===== src/rtl/pipe_stage_skid_reg.sv =====
// pipe_stage_skid_reg: valid/ready pipeline register with 2-entry skid buffer, flush and reset (optional stats: PIPE_STAGE_STATS_EN)
module pipe_stage_skid_reg #(
   parameter int CTRL_W = 4,
   parameter int DATA_W = 32,
   parameter int ADDR_W = 5
) (
   input  logic              clk_i,
   input  logic              rst_i,
   input  logic              flush_i,
   input  logic              valid_i,
   output logic              ready_o,
   input  logic [CTRL_W-1:0] ctrl_i,
   input  logic [DATA_W-1:0] data0_i,
   input  logic [DATA_W-1:0] data1_i,
   input  logic [ADDR_W-1:0] addr_i,
   output logic              valid_o,
   input  logic              ready_i,
   output logic [CTRL_W-1:0] ctrl_o,
   output logic [DATA_W-1:0] data0_o,
   output logic [DATA_W-1:0] data1_o,
   output logic [ADDR_W-1:0] addr_o
`ifdef PIPE_STAGE_STATS_EN
   ,
   output logic [15:0]       stall_cnt_o,
   output logic [15:0]       bubble_cnt_o
`endif
);
   localparam int E = CTRL_W + 2 * DATA_W + ADDR_W;
   typedef enum logic [1:0] {EMPTY, ONE, FULL} state_t;
   state_t            state_q, state_d;
   logic [E-1:0]      main_q, main_d, skid_q, skid_d, in_w;
   logic [CTRL_W-1:0] ctrl_w;
   logic              in_fire, out_fire;
   assign in_w     = {ctrl_i, data0_i, data1_i, addr_i};
   assign valid_o  = state_q != EMPTY;
   assign ready_o  = (state_q != FULL) & ~rst_i;
   assign in_fire  = valid_i & ready_o;
   assign out_fire = valid_o & ready_i;
   assign {ctrl_w, data0_o, data1_o, addr_o} = main_q;
   assign ctrl_o   = valid_o ? ctrl_w : '0;
   // next state: main always holds the oldest entry, skid only fills when main stalls
   always_comb begin
      state_d = state_q;
      main_d  = main_q;
      skid_d  = skid_q;
      case (state_q)
         EMPTY: if (in_fire) begin
            main_d  = in_w;
            state_d = ONE;
         end
         ONE: begin
            if (in_fire && out_fire) main_d = in_w;
            else if (in_fire) begin
               skid_d  = in_w;
               state_d = FULL;
            end else if (out_fire) state_d = EMPTY;
         end
         FULL: if (out_fire) begin
            main_d  = skid_q;
            state_d = ONE;
         end
         default: state_d = EMPTY;
      endcase
      if (flush_i) begin
         state_d = EMPTY;
         main_d  = main_q;
         skid_d  = skid_q;
      end
   end
   // state and slot registers, fully cleared on reset
   always_ff @(posedge clk_i) begin
      if (rst_i) begin
         state_q <= EMPTY;
         main_q  <= '0;
         skid_q  <= '0;
      end else begin
         state_q <= state_d;
         main_q  <= main_d;
         skid_q  <= skid_d;
      end
   end
`ifdef PIPE_STAGE_STATS_EN
   logic [15:0] stall_q, stall_d, bubble_q, bubble_d;
   assign stall_cnt_o  = stall_q;
   assign bubble_cnt_o = bubble_q;
   // saturating stall and bubble counters
   always_comb begin
      stall_d  = (valid_o & ~ready_i & ~&stall_q) ? stall_q + 16'd1 : stall_q;
      bubble_d = (flush_i & valid_o & ~&bubble_q) ? bubble_q + 16'd1 : bubble_q;
   end
   // counter registers
   always_ff @(posedge clk_i) begin
      if (rst_i) begin
         stall_q  <= '0;
         bubble_q <= '0;
      end else begin
         stall_q  <= stall_d;
         bubble_q <= bubble_d;
      end
   end
`endif
endmodule


===== config.mk =====
export PLATFORM = ihp-sg13g2
export DESIGN_NAME = pipe_stage_skid_reg
export DESIGN_NICKNAME = d
export VERILOG_FILES = /design/src/rtl/pipe_stage_skid_reg.sv
export SDC_FILE = /design/constraint.sdc
export NUM_CORES = 1
export LEC_CHECK = 0
export BUFFER_PORTS_ARGS = -buffer_cell sg13g2_buf_2
export CAP_MARGIN = 20
export CORE_AREA = 20 20 234 131
export DETAILED_ROUTE_END_ITERATION = 8
export DIE_AREA = 0 0 254 151
export PLACE_DENSITY = 0.9
export RECOVER_POWER = 25
export SYNTH_ARGS = -nofsm -noshare
export SYNTH_HDL_FRONTEND = slang
export SYNTH_SLANG_ARGS = --single-unit

===== constraint.sdc =====
create_clock -name clk_i -period 3.8 [get_ports clk_i]
set_clock_uncertainty 0.2 [all_clocks]
set_input_delay 0.76 -clock clk_i [delete_from_list [all_inputs] [get_ports clk_i]]
set_output_delay 0.76 -clock clk_i [all_outputs]
set_load 0.01 [all_outputs]

; Word level (Yosys, flattened, before mapping)
; Index checks and enable logic that the tools add are counted.
[totals]
inputBits = 78
register_bits = 148
[classes]
reduce_logical = 8
eq_ne = 8
n_mux = 11
n_bitwise = 6
[op_table]
columns = operator, count
row1 = 73-bit two-way mux, 3
row2 = 73-bit case mux with 3 select lines, 1
row3 = 2-bit two-way mux, 5
row4 = "2-bit != test, second input constant", 5
row5 = 4-bit AND reduction, 2
row6 = 2-bit case mux with 3 select lines, 1
row7 = 5-bit AND reduction, 1
row8 = 4-bit two-way mux, 1
row9 = 1-bit bitwise AND, 3
row10 = "3-bit != test, second input constant", 1
row11 = 1-bit NOT, 3
row12 = 3-bit nonzero test, 1
row13 = "2-bit by 1-bit == test with 1-bit output, second input constant", 1
row14 = "2-bit == test, second input constant", 1
row15 = 2-bit logical NOT, 1
row16 = 2-bit nonzero test, 1
row17 = 2-bit OR reduction, 1
row18 = 1-bit logical AND, 1

; Logic depth before layout (Yosys ltp)
; Gate-level depths: netlist of run 1.
[depth]
word_depth = 6
ltp_mapped = 8
depth_no_buf = 4

; Worst setup path after synthesis of run 1
; Ideal clock, no wire load.
[synth_timing]
path_kind = input -> output
start = in rst_i
end = out ready_o
setup_slack_ns = 1.602
n_path_buf = 3
stages = 4
arrival_time_ns = 1.238
cell_sequence = buf_1 buf_1 buf_1 nor2_1
[synth_via]
elab_chain_len = 2
[synth_rtl]
columns = item, line
row1 = "start, declared", 8  ; input logic rst_i,
row2 = 1-bit NOT, 36  ; assign ready_o = (state_q != FULL) & ~rst_i;
row3 = 1-bit bitwise AND, 36
row4 = "end, declared", 11  ; output logic ready_o,
; Every way passes these cells.

; Final worst setup path of run 1
[layout_timing]
start = in rst_i
end = reg main_q[15]
[layout_via]
elab_chain_len = 6
word_cells_on_any_way = 7
cone_classes = eq/ne (2) / bitwise (3) / reduce/logical (2)
[layout_rtl]
columns = item, line
row1 = 1-bit NOT, 36
row2 = 1-bit bitwise AND, 36
row3 = 1-bit bitwise AND, 37  ; assign in_fire = valid_i & ready_o;
row4 = 1-bit logical AND, 52  ; if (in_fire && out_fire) main_d = in_w;
row5 = 2-bit != test (no source line), --
row6 = 5-bit AND reduction (no source line), --
row7 = "end signal, assigned", 78  ; main_q <= main_d;
row8 = "end, declared", 31  ; logic [E-1:0] main_q, main_d, skid_q, skid_d, in_w;
; Several ways; a longest one is shown, not always the timed one.
; A chain may end at the register's enable or synchronous reset.

==> impl_metrics.toml, run 1 <==
[route]
dr.pass1.iters = 8
wl_metal2_mm = 17.0
ant_nets = 0
wl_metal3_mm = 11.1
routed_wl_mm = 29.7
vias = 6927
drtIter0Drc = 694
wl_metal4_mm = 1.54
avgViaCountPerCell = 5.94
drc = 0
post_drt_wl_per_cell_um = 25.4

[global_route]
grt_pass1_wl_mm = 46.5
grt_pass1_vias = 6754
antenna_found_initial = 0
grt_overflow = 0
grt_max_degree = 17
grt.total_usage_pct = 10.2

[floorplanning]
core-area_um2 = 22600
start_util_pct = 61.1
rows = 28
die_area_um2 = 38400
tap-cell-count = 0
io_pins = 153
die_x_um = 254
dieHeight_um = 151

[worst_hold_path]
hp-class = "flop to flop"
min_to = "skid_q[20]"
holdPathStages = 2
hp-start = "skid_q[20]"

[setup_path]
r2r-end = "main_q[50]"
regToRegSetupSlack_ns = 1.84
worst-path-max-fanout = 8
crit_arrival_ns = 2.21
critical_path_class = "primary input to flop"
slowest_stage = "and4_1"
reg2reg_depth = 7
required_ns = 3.82
start_kind = "primary input"
crit_chain = "buf_1 > buf_1 > inv_1 > and4_1 > buf_1 > buf_1 > buf_1 > nor3_1 > nor3_1"
crit_path_frequent_cell = "buf_1"
rr_startpoint = "state_q[1]"
end_kind = "flop"
max_stage_delay_ns = 0.28

[clocking]
worstSkewPairLatency_ns = 0.36
cts_tree = "done"
cts_max_path_buffers = 3
cts_resized = 0
cts_setup_buffers = 0
cts_num_sinks = 148
cts_buffers = 49
clk_transition_reported_paths_ns = 0.03
root_buffer = "buf_8"
htree_levels = 5
cts_hold_buf = 0

[finish]
area_growth_pct = 23.5
num-fill-cells = 995
drive_gt1_share_pct = 12.7
final_cell_mix = "buf_1, dfrbpq_1, tiehi, nor3_1, nand2_1"
num-nets-final = 1234
diodes = 0
mostFrequentLayoutCell = "buf_1"

[timing]
tightest_slew_ns = 0.375
tns_ns = 0
period_needed_ns = 2.19
setup_viol = 0
period_share_pct = 57.6
finalHoldViolations = 0
rsz0062_at_grt = "false"
drv_fanout = 1
slew_viol_final = 0
fmax_ghz = 0.457
maxSlewHeadroom_pct = 85.1

[yosys]
synth_comb_area_leader = "simple AND/OR/NAND/NOR gates"
ys.flop_type = "dfrbpq_1"
synth-simple-area-share_pct = 23.7
synth_compound_area_share_pct = 12.7
seq_area_frac_synth_pct = 52.5
synth_cell_type_count = 23
yosysTopAreaCellShare_pct = 52.5
ys_warn_count = 1
synth_seq_cells = 148
avgSynthCellArea_um2 = 16.3
synth_xor_area_share_pct = 0
synthTopCellsByArea = "dfrbpq_1, nor3_1, nand2_1"
syn_inst = 845
syn_area_um2 = 13800
muxShareOfSynthArea_pct = 0
yosys.area.top_type = "dfrbpq_1"

[pwr]
vdd_ir_drop_max_mv = 3.13
power_leakage_uw = 0.458
power_density_nw_per_um2 = 245
p_int_uw = 3510
p_switching_uw = 678
clkPwrFrac_pct = 43.0
finalPower_uw = 4190
netSwitchingFraction_pct = 16.2
pwr-share-seq_pct = 52.1
p_comb_share_pct = 4.8

[place]
gp_congestion = 0.512
dp.final_hpwl_mm = 22.9
port_buffers = 152

[status]
status = "finished, violations left"
violations = "fanout limit"

[job]
maxCapViolations = 0
-- kinds of logic after synthesis --
| logic type | count (synthesis) |
|---|---|
| DFF | 148 |
| and+or+nand+nor | 389 |
| other | 1 |
| buffers and inverters | 157 |
| AOI/OAI and AO/OA | 150 |
-- state kept, by name, indices dropped and copies added, names as in the netlist --
name     flops
skid_q      73
state_q      2
main_q      73
-- layout make-up --
cell class / instances / area [um2] / area share, %
Clock buffer: 49 / 1500 / 8.82
Clock inverter: 12 / 65.3 / 0.383
Timing Repair Buffer: 267 / 2120 / 12.4
Inverter: 3 / 16.3 / 0.0957
Sequential cell: 148 / 7250 / 42.5
Multi-Input combinational cell: 539 / 5030 / 29.5
Tie cell: 148 / 1070 / 6.30
-- cell usage after synthesis, types with 4 or more instances --
| library cell | number |
|---|---|
| a221oi_1 | 73 |
| buf_4 | 4 |
| a21oi_1 | 76 |
| nor2_1 | 4 |
| buf_2 | 45 |
| buf_8 | 17 |
| buf_1 | 88 |
| dfrbpq_1 | 148 |
| nand2_1 | 147 |
| nor2b_1 | 7 |
| and2_1 | 73 |
| nor3_1 | 147 |
-- stage by stage --
step | setup slack (ns) | utilization, % | cells | cell area (um2) | hold WS [ns]
final | 1.61 | 75.5 | 1166 | 17100 | 0.0977
after global routing | 1.47 | 75.5 | 1166 | 17100 | 0.108
after CTS | 1.67 | 75.9 | 1166 | 17200 | 0.0987
after detailed placement | 1.28 | 69.0 | 1105 | 15600 | 0.0920
after global placement | 1.37 | 69.0 | 1105 | 15600 | 0.0859
after floorplan | 1.60 | - | 992 | 14900 | 0.0782
-- power groups by stage --
stage	registers (uW)	logic (uW)	clock network [uW]
CTS	2180	205	1810
finish	2180	202	1800
detailed placement	2200	202	0
global placement	2200	196	0
floorplan	2190	132	0
global route	2190	224	1880
-- layer usage --
metal	share of wire (%)	up-vias	global-route usage (%)
Metal5	0.20	-	0
Metal4	5.2	11	0.333
Metal3	37	283	13.5
Metal2	57	3156	29.4
Metal1	-	3477	-
-- worst max-delay path: cells and delay by family --
family	cells	cell delay (ns)
buffers and inverters	6	0.97
AND/OR/NAND/NOR	3	0.48
-- worst max path at each step --
stage          startpoint          to  slack [ns]
6_report            rst_i  main_q[15]        1.61
3_5_place_dp        rst_i  main_q[15]        1.28
3_3_place_gp        rst_i  main_q[16]        1.37
2_1_floorplan       rst_i     ready_o        1.60
5_1_grt             rst_i  main_q[15]        1.47
4_1_cts             rst_i  main_q[12]        1.67
Power figures use the tool's default switching activity.
==> run 2: changes to the inputs <==
- CORE_AREA: 20 20 234 131 -> 20 20 254 141
- DIE_AREA: 0 0 254 151 -> 0 0 274 161
- PLACE_DENSITY: 0.9 -> 0.81
- clock period: 3.8 -> 1.76 ns (I/O delays scaled with it)
==> run 2 against run 1 <==
  * Global-route usage decreased by 0.64 points
  * Combinational power rose to 2.7 times the previous value
  * Final area grew 9.0%
  * The flow still finishes with violations (fanout limit)
  * Largest power group unchanged
==> impl_metrics.toml, run 2 (synthesis gave the netlist of run 1 again) <==
[timing]
finalHoldViolations = 0
maxSlewHeadroom_pct = 88.0
period_needed_ns = 1.76
tightest_slew_ns = 0.300
tns_ns = 0
fmax_ghz = 0.568
period_share_pct = 100
worst_hold_slack_ns = 0.0228
rsz0062_at_grt = "true"
finalWorstSetupSlack_ns = 0.000864
drv_fanout = 1
slew_viol_final = 0
setup_viol = 0

[route]
dr.pass1.iters = 5
routed_wl_mm = 32.1
avgViaCountPerCell = 5.66
post_drt_wl_per_cell_um = 25.4
ant_nets = 0
drtIter0Drc = 427
vias = 7159
drc = 0

[floorplanning]
core-area_um2 = 27400
io_pins = 153
die_area_um2 = 44100
rows = 31
die_x_um = 274
tap-cell-count = 0
dieHeight_um = 161
start_util_pct = 50.4

[finish]
final_cell_mix = "tiehi, nor3_1, nand2_1, dfrbpq_1, buf_1"
diodes = 0
mostFrequentLayoutCell = "tiehi"
num-nets-final = 1333
drive_gt1_share_pct = 15.6
reg_top3 = "main_q: 73 flops, skid_q: 73 flops, state_q: 2 flops"
area_growth_pct = 34.6
fin_area_um2 = 18600

[setup_path]
end_kind = "flop"
crit_chain = "dlygate4sd3_1 > buf_4 > nand2b_1 > nand4_1 > buf_4 > buf_2 > buf_2 > a221oi_1 > nor3_1"
required_ns = 1.80
worst-path-max-fanout = 7
crit_start = "ready_i"
reg2reg_depth = 6
start_kind = "primary input"
slowest_stage = "dlygate4sd3_1"
critical_path_class = "primary input to flop"
crit_end = "main_q[18]"
rr_startpoint = "state_q[0]"
r2r-end = "main_q[12]"
path_depth = 9
regToRegSetupSlack_ns = 0.12
crit_arrival_ns = 1.79
max_stage_delay_ns = 0.35
crit_family = "buffers and inverters"
path_buf_inv = 5

[clocking]
cts_buffers = 49
cts_max_path_buffers = 3
htree_levels = 5
clk_transition_reported_paths_ns = 0.03
worstSkewPairLatency_ns = 0.36
root_buffer = "buf_8"
cts_tree = "done"
cts_num_sinks = 148

[pwr]
power_leakage_uw = 0.684
finalPower_uw = 9210
clkPwrFrac_pct = 42.8
power_density_nw_per_um2 = 495
p_comb_share_pct = 6.0
p_switching_uw = 1540
netSwitchingFraction_pct = 16.7
vdd_ir_drop_max_mv = 18.5
pwr-share-seq_pct = 51.2
p_int_uw = 7670

[place]
gp_congestion = 0.540
placed_area_um2 = 15800
place_ws_ns = 0.0527
dp.final_hpwl_mm = 24.4
port_buffers = 152

[global_route]
grt_pass1_vias = 7442
grt_pass1_wl_mm = 50.3
grt_overflow = 0
grt.total_usage_pct = 9.61
antenna_found_initial = 0
grt_max_degree = 17

[job]
maxCapViolations = 0

[status]
status = "finished, violations left"
violations = "fanout limit"

[worst_hold_path]
hp-class = "primary input to flop"
holdPathStages = 3
run 2: layer usage:
layer / vias to the layer above / global-route usage [%] / routed length [um]
Metal1: 3694 / - / -
Metal2: 3240 / 23.5 / 16500
Metal3: 223 / 15.4 / 14100
Metal4: 2 / 0.496 / 1420
Metal5: - / 0 / 17
run 2: stage by stage:
stage	utilization, %	std cells
global placement	57.8	1128
global route	67.9	1265
finish	67.9	1265
CTS	67.9	1262
floorplan	-	992
detailed placement	57.8	1128
run 2: final cells by class:
cell class                 instances  area [um2]
clock buffer                      49        1500
clock inverter                    12        65.3
fill                            1302        8800
inverter                           3        16.3
multi-input combinational        539        5030
sequential                       148        7250
tie                              148        1070
timing repair buffer             366        3640
run 2: how the worst min path moves through the flow:
| stage | endpoint | startpoint |
|---|---|---|
| after detailed placement | skid_q[2] | skid_q[2] |
| after global routing | skid_q[72] | ctrl_i[3] |
| after global placement | skid_q[53] | skid_q[53] |
| after CTS | skid_q[72] | ctrl_i[3] |
| final | skid_q[72] | ctrl_i[3] |
| after floorplan | skid_q[0] | skid_q[0] |
run 2: worst min-delay path, stage by stage:
cell and delay (ns):
buf_2 0.07, nand2_1 0.05, a21oi_1 0.07
run 2: power groups by stage:
| stage | Combinational, uW | Sequential (uW) | Clock, uW |
|---|---|---|---|
| final | 553 | 4710 | 3940 |
| after global routing | 607 | 4720 | 4120 |
| after CTS | 549 | 4720 | 3960 |
| after detailed placement | 444 | 4750 | 0 |
| after global placement | 440 | 4750 | 0 |
| after floorplan | 285 | 4730 | 0 |
run 2: repair_timing:
| item | in CTS | in global routing |
|---|---|---|
| hold endpoints to repair | 73 | 0 |
| endpoints found under the setup margin | 1 | 6 |
| pin swaps | 0 | 2 |
| setup buffers | 0 | 3 |
| gates resized for setup | 3 | 4 |
| hold buffers | 73 | 0 |
==> run 3: changes to the inputs <==
- CORE_AREA: 20 20 254 141 -> 20 20 252 140
- CTS_BUF_LIST: default -> sg13g2_buf_4
- DIE_AREA: 0 0 274 161 -> 0 0 272 160
- PLACE_DENSITY: 0.81 -> 0.82
==> run 3 against run 2 <==
  * The flow still finishes with violations (fanout limit)
  * Clock power fell by 51%
  * Utilization fell by 2.8 points
  * Wire length decreased by 2.3%
  * Die area fell by 1.3%
  * Cell count fell by 0.55%
  * Fmax increased by 4.7%
  * First-iteration DRC count is 5.9% lower
==> impl_metrics.toml, run 3 (synthesis gave the netlist of run 1 again) <==
[status]
status = "finished, violations left"
violations = "fanout limit"

[setup_path]
worst-path-max-fanout = 7
start_kind = "flop"
required_ns = 1.21
end_kind = "output pin"
critical_path_class = "flop to output pin"
crit_arrival_ns = 1.13

[timing]
period_share_pct = 95.5
finalHoldViolations = 0
drv_fanout = 1
rsz0062_at_grt = "true"
tns_ns = 0
slew_viol_final = 0
fmax_ghz = 0.595
period_needed_ns = 1.68
maxSlewHeadroom_pct = 88.2
setup_viol = 0
worst_hold_slack_ns = 0.0317
tightest_slew_ns = 0.296
finalWorstSetupSlack_ns = 0.0794

[pwr]
power_density_nw_per_um2 = 406
power_leakage_uw = 0.695
netSwitchingFraction_pct = 16.7
vdd_ir_drop_max_mv = 18.6
p_comb_share_pct = 7.6
pwr-share-seq_pct = 65.5
clkPwrFrac_pct = 26.9
p_int_uw = 5970
p_switching_uw = 1200

[clocking]
cts_num_sinks = 148
root_buffer = "buf_4"
cts_setup_buffers = 0
cts_buffers = 49
cts_max_path_buffers = 3
htree_levels = 5
clk_transition_reported_paths_ns = 0.04
worstSkewPairLatency_ns = 0.38
cts_tree = "done"

[finish]
diodes = 0
num-fill-cells = 1377
mostFrequentLayoutCell = "buf_1"
area_growth_pct = 27.9
ff_latch_area_um2 = 7250
drive_gt1_share_pct = 13.4
reg_top3 = "main_q: 73 flops, skid_q: 73 flops, state_q: 2 flops"
fin_util_pct = 65.1
multi_input_area_um2 = 5030
num-nets-final = 1326
final_cell_mix = "buf_1, dfrbpq_1, tiehi, nor3_1, nand2_1"

[global_route]
antenna_found_initial = 0
grt_max_degree = 17
grt_pass1_wl_mm = 49.4
grt_pass1_vias = 7323
grt.total_usage_pct = 9.49
grt_overflow = 0

[worst_hold_path]
hp-class = "primary input to flop"

[floorplanning]
start_util_pct = 50.9
core-area_um2 = 27200
rows = 31
tap-cell-count = 0
io_pins = 153
die_area_um2 = 43500
die_x_um = 272
dieHeight_um = 160

[place]
dp.final_hpwl_mm = 24.0
place_ws_ns = 0.101
gp_congestion = 0.513
port_buffers = 152

[route]
post_drt_wl_per_cell_um = 24.9
drc = 0
ant_nets = 0
dr.pass1.iters = 4
routed_wl_mm = 31.3
vias = 7109
drtIter0Drc = 402
avgViaCountPerCell = 5.65

[job]
maxCapViolations = 0
==> run 3: cell types whose count changed in the layout (fill, tap and decap cells not counted), sizes merged <==
cell         before  now
buf             342  334
dlygate4sd3      73   74
==> run 3: metrics by stage <==
stage / area, um2 / total power, uW / cells
after floorplan: 14900 / 5020 / 992
after global placement: 15800 / 5190 / 1123
after detailed placement: 15800 / 5200 / 1123
after CTS: 17800 / 7200 / 1258
after global routing: 17700 / 7400 / 1258
final: 17700 / 7170 / 1258
==> run 3: layer usage <==
| metal | wire length [um] | global-route usage (%) | vias up | share of wire [%] |
|---|---|---|---|---|
| Metal2 | 16500 | 23.7 | 3220 | 53 |
| Metal3 | 13800 | 15.1 | 222 | 44 |
| Metal5 | 0 | 0 | - | 0 |
| Metal1 | - | - | 3667 | - |
| Metal4 | 1070 | 0.0594 | 0 | 3.4 |
==> run 3: final cells by class <==
cell class,count,area share (%)
Timing Repair Buffer,359,19.9
Inverter,3,0.0924
Tie cell,148,6.08
Multi-Input combinational cell,539,28.5
Clock inverter,12,0.370
Sequential cell,148,41.0
Clock buffer,49,4.02
==> run 3: power groups by stage <==
| stage | registers (uW) | clock network (uW) | logic (uW) |
|---|---|---|---|
| final | 4700 | 1930 | 544 |
| after global routing | 4700 | 2100 | 600 |
| after CTS | 4700 | 1950 | 548 |
| after detailed placement | 4750 | 0 | 445 |
| after global placement | 4750 | 0 | 438 |
| after floorplan | 4730 | 0 | 285 |
==> run 3: worst max-delay path: stages, from the launching register on <==
cell and delay [ns]:
dfrbpq_1 0.23, nor2_1 0.26, nor2b_1 0.13, buf_2 0.12
==> run 3: final timing paths <==
check / start / end / slack, ns / cells past startpoint
setup / recovery: state_q[0] / ctrl_o[2] / 0.08 / 3
setup reg to reg: state_q[0] / main_q[18] / 0.11 / 6
hold reg to reg: skid_q[20] / skid_q[20] / 0.10 / 2
hold / removal: flush_i / state_q[1] / 0.03 / 3
==> run 3: what timing repair did <==
action,in CTS,in global routing
hold buffers,74,0
hold endpoints to repair,74,0
gates resized for setup,0,1
endpoints found under the setup margin,0,5
